$ cat config.mk
export PLATFORM = asap7
export DESIGN_NAME = snn_spike_encoder2d
export DESIGN_NICKNAME = d
export VERILOG_FILES = /design/src/rtl/snn_spike_pkg.sv /design/src/rtl/snn_priority_encoder.sv /design/src/rtl/snn_spike_encoder2d.sv
export SDC_FILE = /design/constraint.sdc
export NUM_CORES = 1
export LEC_CHECK = 0
export BUFFER_PORTS_ARGS = -buffer_cell BUFx2_ASAP7_75t_R
export CAP_MARGIN = 20
export CORE_UTILIZATION = 55
export CORNER = TC
export DETAILED_ROUTE_END_ITERATION = 8
export PLACE_DENSITY = 0.79
export SYNTH_ARGS = -nofsm -noshare
export SYNTH_HDL_FRONTEND = slang
export SYNTH_SLANG_ARGS = --single-unit
$ cat constraint.sdc
# times in ps, capacitances in fF
create_clock -name clk -period 1370 [get_ports clk]
set_clock_uncertainty 5 [all_clocks]
set_input_delay 0 -clock clk [delete_from_list [all_inputs] [get_ports clk]]
set_output_delay 0 -clock clk [all_outputs]
set_load 2 [all_outputs]
$ cat src/rtl/snn_spike_pkg.sv
// Shared constants for the spike address-event stream: field offsets, marker
// bytes and the encoder FSM encoding, plus a helper that packs one event word.
package snn_spike_pkg;

  localparam int X_LSB     = 0;
  localparam int Y_LSB     = 8;
  localparam int CH_LSB    = 16;
  localparam int VALID_LSB = 24;

  localparam logic [7:0] SPIKE_MARKER = 8'h01;
  localparam logic [7:0] EMPTY_MARKER = 8'h00;

  typedef enum logic [1:0] {
    ST_IDLE = 2'd0,
    ST_EMIT = 2'd1,
    ST_MARK = 2'd2
  } enc_state_e;

  function automatic logic [31:0] pack_event(input logic [7:0] marker,
                                             input logic [7:0] ch,
                                             input logic [7:0] y,
                                             input logic [7:0] x);
    logic [31:0] ev;
    ev                  = 32'd0;
    ev[VALID_LSB +: 8]  = marker;
    ev[CH_LSB +: 8]     = ch;
    ev[Y_LSB +: 8]      = y;
    ev[X_LSB +: 8]      = x;
    return ev;
  endfunction

endpackage

$ cat src/rtl/snn_priority_encoder.sv
// Combinational lowest-set-bit finder: index, one-hot of that bit, and a flag
// telling whether it is the only bit set.
module snn_priority_encoder #(
  parameter int WIDTH = 28
) (
  input  logic [WIDTH-1:0] vec,
  output logic [7:0]       index,
  output logic [WIDTH-1:0] onehot,
  output logic             single
);

  localparam logic [WIDTH-1:0] ONE  = {{(WIDTH-1){1'b0}}, 1'b1};
  localparam logic [WIDTH-1:0] ZERO = {WIDTH{1'b0}};

  // Scan downward so the lowest set bit is the last one to win.
  always_comb begin
    index = 8'd0;
    for (int i = WIDTH - 1; i >= 0; i--) begin
      index = vec[i] ? 8'(i) : index;
    end
  end

  assign onehot = vec & (~vec + ONE);
  assign single = (vec != ZERO) && ((vec & (vec - ONE)) == ZERO);

endmodule

$ cat src/rtl/snn_spike_encoder2d.sv
// Dense spike-row to address-event encoder: accepts one feature-map row per beat
// and emits one event per set bit, closing every timestep with a single tlast beat.
module snn_spike_encoder2d
  import snn_spike_pkg::*;
#(
  parameter int INPUT_WIDTH    = 28,
  parameter int INPUT_HEIGHT   = 28,
  parameter int INPUT_CHANNELS = 32
) (
  input  logic                   clk,
  input  logic                   reset,
  input  logic                   enable,
  input  logic [INPUT_WIDTH-1:0] s_axis_row_tdata,
  input  logic                   s_axis_row_tvalid,
  output logic                   s_axis_row_tready,
  input  logic                   s_axis_row_tlast,
  output logic [31:0]            m_axis_output_tdata,
  output logic                   m_axis_output_tvalid,
  input  logic                   m_axis_output_tready,
  output logic                   m_axis_output_tlast,
  output logic [31:0]            event_count,
  output logic                   timestep_done,
  output logic                   protocol_error
);

  localparam logic [7:0]             Y_LAST   = 8'(INPUT_HEIGHT - 1);
  localparam logic [7:0]             CH_LAST  = 8'(INPUT_CHANNELS - 1);
  localparam logic [INPUT_WIDTH-1:0] ROW_ZERO = {INPUT_WIDTH{1'b0}};

  enc_state_e             state_r, state_s;
  logic [INPUT_WIDTH-1:0] row_r, row_s;
  logic [7:0]             ch_r, ch_s, y_r, y_s, tag_ch_r, tag_ch_s, tag_y_r, tag_y_s;
  logic                   eot_r, eot_s;
  logic [31:0]            tdata_r, tdata_s, count_r, count_s;
  logic                   tvalid_r, tvalid_s, tlast_r, tlast_s;
  logic                   done_r, done_s, err_r, err_s;
  logic                   tready_s, accept_s, m_hs_s, pos_last_s, row_eot_s;
  logic [INPUT_WIDTH-1:0] pe_in_s, pe_onehot_s;
  logic [7:0]             pe_idx_s;
  logic                   pe_single_s;

  assign tready_s   = (state_r == ST_IDLE) && enable && !reset;
  assign accept_s   = s_axis_row_tvalid && tready_s;
  assign m_hs_s     = tvalid_r && m_axis_output_tready;
  assign pos_last_s = (ch_r == CH_LAST) && (y_r == Y_LAST);
  assign row_eot_s  = s_axis_row_tlast || pos_last_s;
  // row_r holds only the bits not yet presented, so one encoder serves both states.
  assign pe_in_s    = (state_r == ST_IDLE) ? s_axis_row_tdata : row_r;

  snn_priority_encoder #(.WIDTH(INPUT_WIDTH)) u_pe (
    .vec    (pe_in_s),
    .index  (pe_idx_s),
    .onehot (pe_onehot_s),
    .single (pe_single_s)
  );

  // Next-state, position counters and output-register values.
  always_comb begin
    state_s  = state_r;
    row_s    = row_r;
    ch_s     = ch_r;
    y_s      = y_r;
    tag_ch_s = tag_ch_r;
    tag_y_s  = tag_y_r;
    eot_s    = eot_r;
    tdata_s  = tdata_r;
    tvalid_s = tvalid_r;
    tlast_s  = tlast_r;
    count_s  = count_r;
    err_s    = err_r;
    done_s   = 1'b0;
    case (state_r)
      ST_IDLE: begin
        if (accept_s) begin
          tag_ch_s = ch_r;
          tag_y_s  = y_r;
          eot_s    = row_eot_s;
          err_s    = err_r | (s_axis_row_tlast ^ pos_last_s);
          if (row_eot_s) begin
            ch_s = 8'd0;
            y_s  = 8'd0;
          end else if (y_r == Y_LAST) begin
            ch_s = ch_r + 8'd1;
            y_s  = 8'd0;
          end else begin
            y_s  = y_r + 8'd1;
          end
          if (s_axis_row_tdata != ROW_ZERO) begin
            state_s  = ST_EMIT;
            row_s    = s_axis_row_tdata & ~pe_onehot_s;
            tdata_s  = pack_event(SPIKE_MARKER, ch_r, y_r, pe_idx_s);
            tvalid_s = 1'b1;
            tlast_s  = row_eot_s && pe_single_s;
          end else if (row_eot_s) begin
            state_s  = ST_MARK;
            tdata_s  = pack_event(EMPTY_MARKER, ch_r, y_r, 8'h00);
            tvalid_s = 1'b1;
            tlast_s  = 1'b1;
          end else begin
            state_s  = ST_IDLE;
          end
        end else begin
          state_s = ST_IDLE;
        end
      end
      ST_EMIT: begin
        if (m_hs_s) begin
          count_s = count_r + 32'd1;
          done_s  = tlast_r;
          if (row_r != ROW_ZERO) begin
            row_s   = row_r & ~pe_onehot_s;
            tdata_s = pack_event(SPIKE_MARKER, tag_ch_r, tag_y_r, pe_idx_s);
            tlast_s = eot_r && pe_single_s;
          end else begin
            state_s  = ST_IDLE;
            tdata_s  = 32'd0;
            tvalid_s = 1'b0;
            tlast_s  = 1'b0;
          end
        end else begin
          state_s = ST_EMIT;
        end
      end
      ST_MARK: begin
        if (m_hs_s) begin
          done_s   = 1'b1;
          state_s  = ST_IDLE;
          tdata_s  = 32'd0;
          tvalid_s = 1'b0;
          tlast_s  = 1'b0;
        end else begin
          state_s = ST_MARK;
        end
      end
      default: begin
        state_s  = ST_IDLE;
        tdata_s  = 32'd0;
        tvalid_s = 1'b0;
        tlast_s  = 1'b0;
      end
    endcase
  end

  // State and output registers; reset discards any row in flight.
  always_ff @(posedge clk) begin
    if (reset) begin
      state_r  <= ST_IDLE;
      row_r    <= ROW_ZERO;
      ch_r     <= 8'd0;
      y_r      <= 8'd0;
      tag_ch_r <= 8'd0;
      tag_y_r  <= 8'd0;
      eot_r    <= 1'b0;
      tdata_r  <= 32'd0;
      tvalid_r <= 1'b0;
      tlast_r  <= 1'b0;
      count_r  <= 32'd0;
      err_r    <= 1'b0;
      done_r   <= 1'b0;
    end else begin
      state_r  <= state_s;
      row_r    <= row_s;
      ch_r     <= ch_s;
      y_r      <= y_s;
      tag_ch_r <= tag_ch_s;
      tag_y_r  <= tag_y_s;
      eot_r    <= eot_s;
      tdata_r  <= tdata_s;
      tvalid_r <= tvalid_s;
      tlast_r  <= tlast_s;
      count_r  <= count_s;
      err_r    <= err_s;
      done_r   <= done_s;
    end
  end

  assign s_axis_row_tready    = tready_s;
  assign m_axis_output_tdata  = tdata_r;
  assign m_axis_output_tvalid = tvalid_r;
  assign m_axis_output_tlast  = tlast_r;
  assign event_count          = count_r;
  assign timestep_done        = done_r;
  assign protocol_error       = err_r;

endmodule

; Word level (Yosys, flattened, before mapping)
; Index checks and enable logic that the tools add are counted.
[word_totals]
register_bits = 131
ramBits = 0
n_memories = 0
romBits = 0
input_bits = 34
word_cells = 128
latch_bits = 0
[classes]
eq_ne = 12
muxes = 67
div = 0
n_bitwise = 8
order_cmp = 0
n_reduce_logical = 23
addsub = 5
multipliers = 0
n_shift = 0
[op_table]
columns = op, n
row1 = $mux W8, 31
row2 = $mux W32, 5
row3 = $mux W28, 5
row4 = $and A28 B28 Y28, 4
row5 = $pmux W32 S3, 1
row6 = $reduce_bool A28 Y1, 3
row7 = $not A28 Y28, 2
row8 = $pmux W28 S2, 1
row9 = $add A32 B1 Y32 const B, 1
row10 = $add A28 B1 Y28 const B, 1
row11 = $logic_not A28 Y1, 1
row12 = $sub A28 B1 Y28 const B, 1
row13 = $mux W25, 1
row14 = $add A8 B1 Y8 const B, 2
row15 = $eq A8 B5 Y1 const B, 2
row16 = $mux W1, 12
row17 = $mux W2, 6
row18 = $ne A2 B2 Y1 const B, 5
row19 = $reduce_and A5 Y1, 2
row20 = $logic_and A1 B1 Y1, 8
row21 = $pmux W1 S3, 2
row22 = $pmux W2 S3, 1
row23 = $mux W5, 1
row24 = $reduce_and A2 Y1, 2
row25 = other kinds (14), 15

; Longest topological paths before layout
; Gate-level depths: netlist (run 1).
[logic_depth]
word_depth = 33
ltp_mapped = 12
depth_no_buf = 9

; Modules after synthesis
; Synthesis (run 1) repeated with hierarchy kept, for this count alone.
[hier_totals]
hier_cells = 945
area_unflattened_um2 = 116.465
[by_module_without_submodules]
columns = module, instances, area_per_inst_um2, seq_area_each_um2, cells_per_inst
row1 = snn_spike_encoder2d, 1, 103.212, 36.158, 795
row2 = snn_priority_encoder, 1, 13.253, 0.000, 150

; Least setup slack after synthesis (run 1)
; Ideal clock, no wire load.
[synth_path]
kind = reg2reg
from = register count_r[0], in the netlist event_count[0]
to = register count_r[31], in the netlist event_count[31]
stages_incl_launch_ff = 11
setup_slack_ps = 851.6
n_path_buf = 1
arrival_time_ps = 496.2
cell_sequence = DFFHQNx1 > OR2x2 > OR5x1 > OR5x1 > OR5x1 > OR5x1 > OR5x1 > BUFx3 > OR5x1 > XNOR2x1 > AND2x2
[synth_via]
elab_chain_len = 1
[synth_rtl]
columns = element, line
row1 = from (decl), snn_spike_encoder2d.sv:34  ; logic [31:0] tdata_r, tdata_s, count_r, count_s;
row2 = from (signal assigned), snn_spike_encoder2d.sv:171  ; count_r <= count_s;
row3 = $add A32 B1 Y32, snn_spike_encoder2d.sv:108  ; count_s = count_r + 32'd1;
; Every way passes these cells.
; A chain may end at the register's enable or synchronous reset.

; Final worst setup path (run 1)
[layout_path]
from = register state_r[1]
to = register tlast_r, in the netlist m_axis_output_tlast
[layout_via]
elab_chain_len = 10
word_cells_on_any_way = 24
[layout_rtl]
columns = element, line
row1 = from (decl), snn_spike_encoder2d.sv:30  ; enc_state_e state_r, state_s;
row2 = from (signal assigned), snn_spike_encoder2d.sv:161  ; state_r <= state_s;
row3 = $logic_not A2 Y1, "snn_spike_encoder2d.sv:42, snn_spike_encoder2d.sv:48, snn_spike_encoder2d.sv:72"
row4 = $mux W28, snn_spike_encoder2d.sv:48  ; assign pe_in_s = (state_r == ST_IDLE) ? s_axis_row_tdata : row_r;
row5 = $sub A28 B1 Y28, snn_priority_encoder.sv:24  ; assign single = (vec != ZERO) && ((vec & (vec - ONE)) == ZERO);
row6 = $and A28 B28 Y28, snn_priority_encoder.sv:24
row7 = $logic_not A28 Y1, snn_priority_encoder.sv:24
row8 = $logic_and A1 B1 Y1, snn_priority_encoder.sv:24
row9 = "$logic_and A1 B1 Y1, on equally long branches", "snn_spike_encoder2d.sv:113, snn_spike_encoder2d.sv:93"
row10 = "$mux W1, on equally long branches", "snn_spike_encoder2d.sv:110, snn_spike_encoder2d.sv:88"
row11 = "$mux W1, on equally long branches", "snn_spike_encoder2d.sv:107, snn_spike_encoder2d.sv:74"
row12 = $pmux W1 S3, snn_spike_encoder2d.sv:72  ; case (state_r)
row13 = to (signal assigned), snn_spike_encoder2d.sv:170  ; tlast_r <= tlast_s;
row14 = to (decl), snn_spike_encoder2d.sv:35  ; logic tvalid_r, tvalid_s, tlast_r, tlast_s;
; Parallel ways exist; a longest one is shown, timed or not. The select of a mux whose other input is x is not followed.

==> metrics.md, run 1 <==
| Metric | Value |
|---|---|
| DR pass1 iterations | 5 |
| Ys flop type | DFFHQNx1 |
| Synth warn | 1 |
| Starting Density | 0.559 |
| Sink Count | 121 |
| Final period util | 0.523 |
| Post-CTS setup repair buffer count | 0 |
| WP buf/inv | 1 |
| Synth area leaders | DFFHQNx1, NAND2x1, INVx1 |
| Core Region | 191 sq um |
| Post-Synthesis Cells | 894 |
| Most common cell on crit path | AND4x1 |
| RSZ-0062 raised after global routing | no |
| Max cap viols | 0 |
| P&R area growth vs syn | 16.9% |
| Vias/cell | 7.66 |
| Via count | 8852 |
| # DRC | 0 |
| Slew margin rel. | 0.243 |
| Total negative slack | 0 ps |
| Worst hold path class | in -> reg |
| Top delay family on crit path | simple AND/OR/NAND/NOR gates |
| Async SR Flop Fraction | 0 |
| Clk Latency, worst-skew pair | 84 ps |
| WP data arrival | 774 ps |
| Final ANT Viol Nets | 0 |
| Final nets | 1075 |
| Max Fclk | 1.40 GHz |
| Commonest non-fill, non-tap cell in the layout | BUFx2 |
| Fin. max-slew vios | 0 |
| Post-synthesis sequential area ratio | 0.330 |
| Die area | 254 sq um |
| Status | complete, no violations |
| Die H | 15.9 um |
| Congestion Overflow GR | 0 |
| CTS clk-pin slew, worst paths | 16 ps |
| Root Buffer | BUFx4 |
| Syn avg cell area | 0.119 sq um |
| Post-synth top area cell | DFFHQNx1 |
| I/O pin count | 103 |
| RD Place Congestion | 0.601 |
| RR Startpoint | state_r[1] |
| Largest net degree at the start of global routing | 75 |
| Reg2reg path depth | 10 |
| Total number of cells along the worst setup path | 10 |
| FF-to-FF setup slack | 654 ps |
| Slew @ Worst Pin | 242 ps |
| Peak supply drop | 1090 uV |
| Critical path required time | 1428 ps |
| Die W | 15.9 um |
| First-pass GRT wire length | 3.83 mm |
| Port bufs | 92 |
| Most frequent cells in the layout | BUFx2, INVx1, DFFHQNx1 |
| Fraction of layout cells with a size suffix above 1 | 0.359 |
| Synthesized flop and latch total | 121 |
| Max incr delay on CP | 136 ps |
| Critical path launch point type | flop |
| Share of the synthesized area in the top cell type | 0.330 |
| # setup viols final | 0 |
| Cell Area, Synth | 107 sq um |
| Total Wirelength | 2.41 mm |
| Routed wire per std cell | 2.08 um |
| Worst setup endpoint | m_axis_output_tlast |
| FF-to-FF End | m_axis_output_tlast |
| CP max stage cell | DFFHQNx1 |
| Vias in the first global route | 7927 |
| Final Hold Vio Count | 0 |
| Setup crit end kind | flop |
| Finished Core Util | 0.653 |
| Clock buffer count from CTS | 17 |
| Clk buf depth | 2 |
| # diodes | 0 |
| Cell variety after synth | 36 |
| CP Cell Sequence | NAND2x1, BUFx3, OA21x2, AND4x1, AND4x1, AND4x1, OAI22x1, OR5x1, OR5x1, AOI221x1 |
| Setup CP Type | reg -> reg |
| Placement row count | 51 |
| GRT Resource Usage Total | 0.116 |
| CTS tree | done |
| Critical Path Start | state_r[1] |
| Total power | 0.000336 W |
| Max FO, Critical Path | 51 |
| Iteration-0 DRC Markers | 271 |
| Total leakage power | 113 nW |
| PwrDens | 2690 nW/um^2 |
| DP Wirelength | 1.67 mm |
| Final min period | 716 ps |
| CTS H-tree lvls | 4 |
## state kept, by name (all words and copies together), names as in the netlist, 2 cells and up
name	count
event_count	32
row_r	28
m_axis_output_tdata	22
ch_r	8
tag_ch_r	8
tag_y_r	8
y_r	8
state_r	2
## area by class of cell
| cell class | instances | area, sq um |
|---|---|---|
| multi-input cells | 593 | 62.0 |
| inverters | 122 | 5.35 |
| well taps | 102 | 2.97 |
| flip-flops and latches | 121 | 35.3 |
| clock buffers | 24 | 4.94 |
| clock inverters | 8 | 1.02 |
| repair buffers | 176 | 12.9 |
| tie cells | 10 | 0.437 |
| fillers | 1027 | 66.2 |
## worst min path at each step
stage	depth (start not counted)	from	to
after floorplan	2	s_axis_row_tvalid	eot_r
final	7	s_axis_row_tdata[23]	row_r[23]
after detailed placement	3	s_axis_row_tvalid	eot_r
after global placement	3	s_axis_row_tvalid	eot_r
after CTS	7	s_axis_row_tdata[23]	row_r[23]
after global routing	6	s_axis_row_tdata[9]	row_r[9]
## timing repair
action / in CTS / in global routing
setup endpoints to repair: 0 / 0
hold endpoints to repair: 54 / 1
hold buffers: 78 / 1
gates resized for setup: 0 / 0
## worst register-to-register path, stage delays in order (launching register included)
cell      delay [ps]
DFFHQNx1         136
NAND2x1          107
BUFx3             92
OA21x2            68
AND4x1            62
AND4x1            59
AND4x1            44
OAI22x1           15
OR5x1             44
OR5x1             49
AOI221x1          17
## synthesized netlist by cell type (2+ instances only)
cell type / instances
NAND3x1: 4
AOI22x1: 3
AND4x1: 13
OA22x2: 19
AO221x1: 20
AOI21x1: 18
AO21x1: 51
NOR3x1: 3
XNOR2x2: 14
DFFHQNx1: 121
NAND2x1: 87
AO22x1: 4
OAI22x1: 2
INVx1: 122
OR4x1: 21
OR5x1: 16
AOI221x1: 2
OAI21x1: 31
BUFx2: 56
NOR2x1: 22
OR2x2: 13
AND2x2: 35
AO32x1: 14
AND3x1: 59
OR3x1: 42
OA211x2: 36
OA21x2: 48
AOI211x1: 4
AND5x1: 7
## cells by family after synthesis
family,after synthesis,synth area share
simple gates,322,0.279
compound gates,255,0.277
buf+inv,179,0.0890
flops,121,0.330
xor+xnor,15,0.0227
fa+ha+maj,1,0.00123
other cells,1,0.000410
## metal layers
layer  up-vias  track usage  wire length (um)
M5           0       0.0290                69
M3         639        0.221              1120
M2        4680        0.286               923
M4          92       0.0312               287
M6           0            0                 0
M7           -            0                 0
M1        3441            -                 -
## metrics by stage
stage / setup WS [ps] / cells / hold slack, ps / instance area [sq um]
2_1_floorplan: 852 / 903 / 11.1 / 107
3_3_place_gp: 687 / 1045 / 31.2 / 113
3_5_place_dp: 681 / 1045 / 31.8 / 113
4_1_cts: 670 / 1155 / 0.724 / 125
5_1_grt: 639 / 1156 / 1.52 / 125
6_report: 654 / 1156 / 3.76 / 125
## power breakdown
| group | internal (W) | leakage (nW) | switching [W] | total, W |
|---|---|---|---|---|
| combinational | 0.0000381 | 77.9 | 0.0000511 | 0.0000893 |
| clock | 0.0000782 | 8.43 | 0.0000485 | 0.000127 |
| sequential | 0.000115 | 26.7 | 0.00000475 | 0.000120 |
| total | 0.000232 | 113 | 0.000104 | 0.000336 |
Note: power is estimated with default switching activity, not from simulation.
==> run 2, diff against run 1 <==
clock period = 710 ps   (was 1370 ps; I/O delays follow)
==> metrics.md, run 2 (same netlist as run 1, synthesis figures left out) <==
| Metric | Value |
|---|---|
| Finished Core Util | 0.659 (was 0.653) |
| WP data arrival | 635 ps (was 774 ps) |
| Setup crit end kind | flop (unchanged) |
| # setup viols final | 0 (unchanged) |
| RD Place Congestion | 0.598 (was 0.601) |
| Routed wire per std cell | 2.08 um (about the same) |
| Commonest non-fill, non-tap cell in the layout | BUFx2 (unchanged) |
| DP Wirelength | 1.68 mm (was 1.67 mm) |
| Hold Slack | 2.31 ps (was 3.76 ps) |
| Finished Cell Area | 126 sq um (was 125 sq um) |
| Largest net degree at the start of global routing | 74 (was 75) |
| P&R area growth vs syn | 17.8% (was 16.9%) |
| Total negative slack | 0 ps (unchanged) |
| CTS tree | done (unchanged) |
| Die H | 15.9 um (unchanged) |
| Max FO, Critical Path | 28 (was 51) |
| Max Fclk | 1.74 GHz (was 1.40 GHz) |
| Via count | 8901 (was 8852) |
| Clock buffer count from CTS | 17 (unchanged) |
| Final nets | 1077 (was 1075) |
| Congestion Overflow GR | 0 (unchanged) |
| RSZ-0062 raised after global routing | no (unchanged) |
| Final ANT Viol Nets | 0 (unchanged) |
| Port bufs | 92 (unchanged) |
| Clk Latency, worst-skew pair | 86 ps (was 84 ps) |
| Slew margin rel. | 0.345 (was 0.243) |
| PwrDens | 5370 nW/um^2 (was 2690 nW/um^2) |
| CTS clk-pin slew, worst paths | 17 ps (was 16 ps) |
| Area after DPL | 113 sq um (about the same) |
| Fin. max-slew vios | 0 (unchanged) |
| Cts repair resizes | 0 (unchanged) |
| Fill cell count | 1033 (was 1027) |
| # DRC | 0 (unchanged) |
| Sink Count | 121 (unchanged) |
| DR pass1 iterations | 4 (was 5) |
| Max cap viols | 0 (unchanged) |
| Starting Density | 0.559 (unchanged) |
| I/O pin count | 103 (unchanged) |
| GRT Resource Usage Total | 0.116 (about the same) |
| Max FFs per register | 32 (unchanged) |
| Final min period | 576 ps (was 716 ps) |
| Core Region | 191 sq um (unchanged) |
| Iteration-0 DRC Markers | 334 (was 271) |
| Critical path launch point type | flop (unchanged) |
| Setup CP Type | reg -> reg (unchanged) |
| Fraction of layout cells with a size suffix above 1 | 0.360 (was 0.359) |
| Clk buf depth | 2 (unchanged) |
| Placement row count | 51 (unchanged) |
| Slew @ Worst Pin | 210 ps (was 242 ps) |
| First-pass GRT wire length | 3.81 mm (was 3.83 mm) |
| Vias/cell | 7.69 (was 7.66) |
| Critical path required time | 769 ps (was 1428 ps) |
| Root Buffer | BUFx4 (unchanged) |
| Post-CTS setup repair buffer count | 0 (unchanged) |
| # diodes | 0 (unchanged) |
| Final Hold Vio Count | 0 (unchanged) |
| Final period util | 0.811 (was 0.523) |
| Most frequent cells in the layout | BUFx2, INVx1, DFFHQNx1 (unchanged) |
| Total Wirelength | 2.41 mm (about the same) |
| Worst hold path class | in -> reg (unchanged) |
| Vias in the first global route | 8018 (was 7927) |
| Die area | 254 sq um (unchanged) |
| Die W | 15.9 um (unchanged) |
| Status | complete, no violations (unchanged) |
| Total leakage power | 115 nW (was 113 nW) |
| CTS H-tree lvls | 4 (unchanged) |
| Peak supply drop | 2570 uV (was 1090 uV) |
-- run 2: final timing paths --
kind | slack (ps) | depth (start not counted) | startpoint | end
worst max-delay path | 134 | 11 | state_r[1] | m_axis_output_tlast
worst min-delay path | 2 | 6 | s_axis_row_tdata[16] | row_r[16]
worst max register to register | 134 | 11 | state_r[1] | m_axis_output_tlast
worst min register to register | 63 | 2 | m_axis_output_tdata[1] | m_axis_output_tdata[1]
-- run 2: worst max-delay path, stage by stage (launching register included) --
cell and delay (ps):
DFFHQNx1 55, BUFx3 50, NAND2x1 61, BUFx6f 47
OR3x1 43, AOI211x1 51, AND4x1 61, AND4x1 44
OAI22x1 14, OR5x1 44, OR5x1 52, AOI221x1 18
-- run 2: metrics by stage --
| step | worst slack, ps | cells | power [W] |
|---|---|---|---|
| finish | 134 | 1158 | 0.000676 |
| global route | 120 | 1158 | 0.000691 |
| CTS | 147 | 1158 | 0.000675 |
| detailed placement | 158 | 1047 | 0.000401 |
| global placement | 168 | 1047 | 0.000401 |
| floorplan | 192 | 903 | 0.000377 |
-- run 2: repair_timing --
action	in CTS	in global routing
hold buffers	79	0
endpoints found under the hold margin	53	0
endpoints found under the setup margin	0	0
-- run 2: power by group --
| group | switching, W | internal [W] |
|---|---|---|
| sequential | 0.00000939 | 0.000222 |
| clock | 0.0000991 | 0.000171 |
| combinational | 0.0000994 | 0.0000746 |
| total | 0.000208 | 0.000468 |
-- run 2: routing by layer --
metal | wire length, um | GRT usage
M2 | 919 | 0.282
M3 | 1120 | 0.221
M4 | 300 | 0.0368
M5 | 70 | 0.0275
M6 | 0 | 0
M7 | 0 | 0
-- run 2: cell type report --
type | instances | area [sq um] | share of cell area
Sequential cell | 121 | 35.3 | 0.280
Clock buffer | 23 | 5.44 | 0.0432
Timing Repair Buffer | 178 | 13.2 | 0.105
Tap cell | 102 | 2.97 | 0.0236
Inverter | 122 | 5.35 | 0.0425
Multi-Input combinational cell | 593 | 62.0 | 0.492
Tie cell | 10 | 0.437 | 0.00348
Clock inverter | 9 | 1.21 | 0.00962
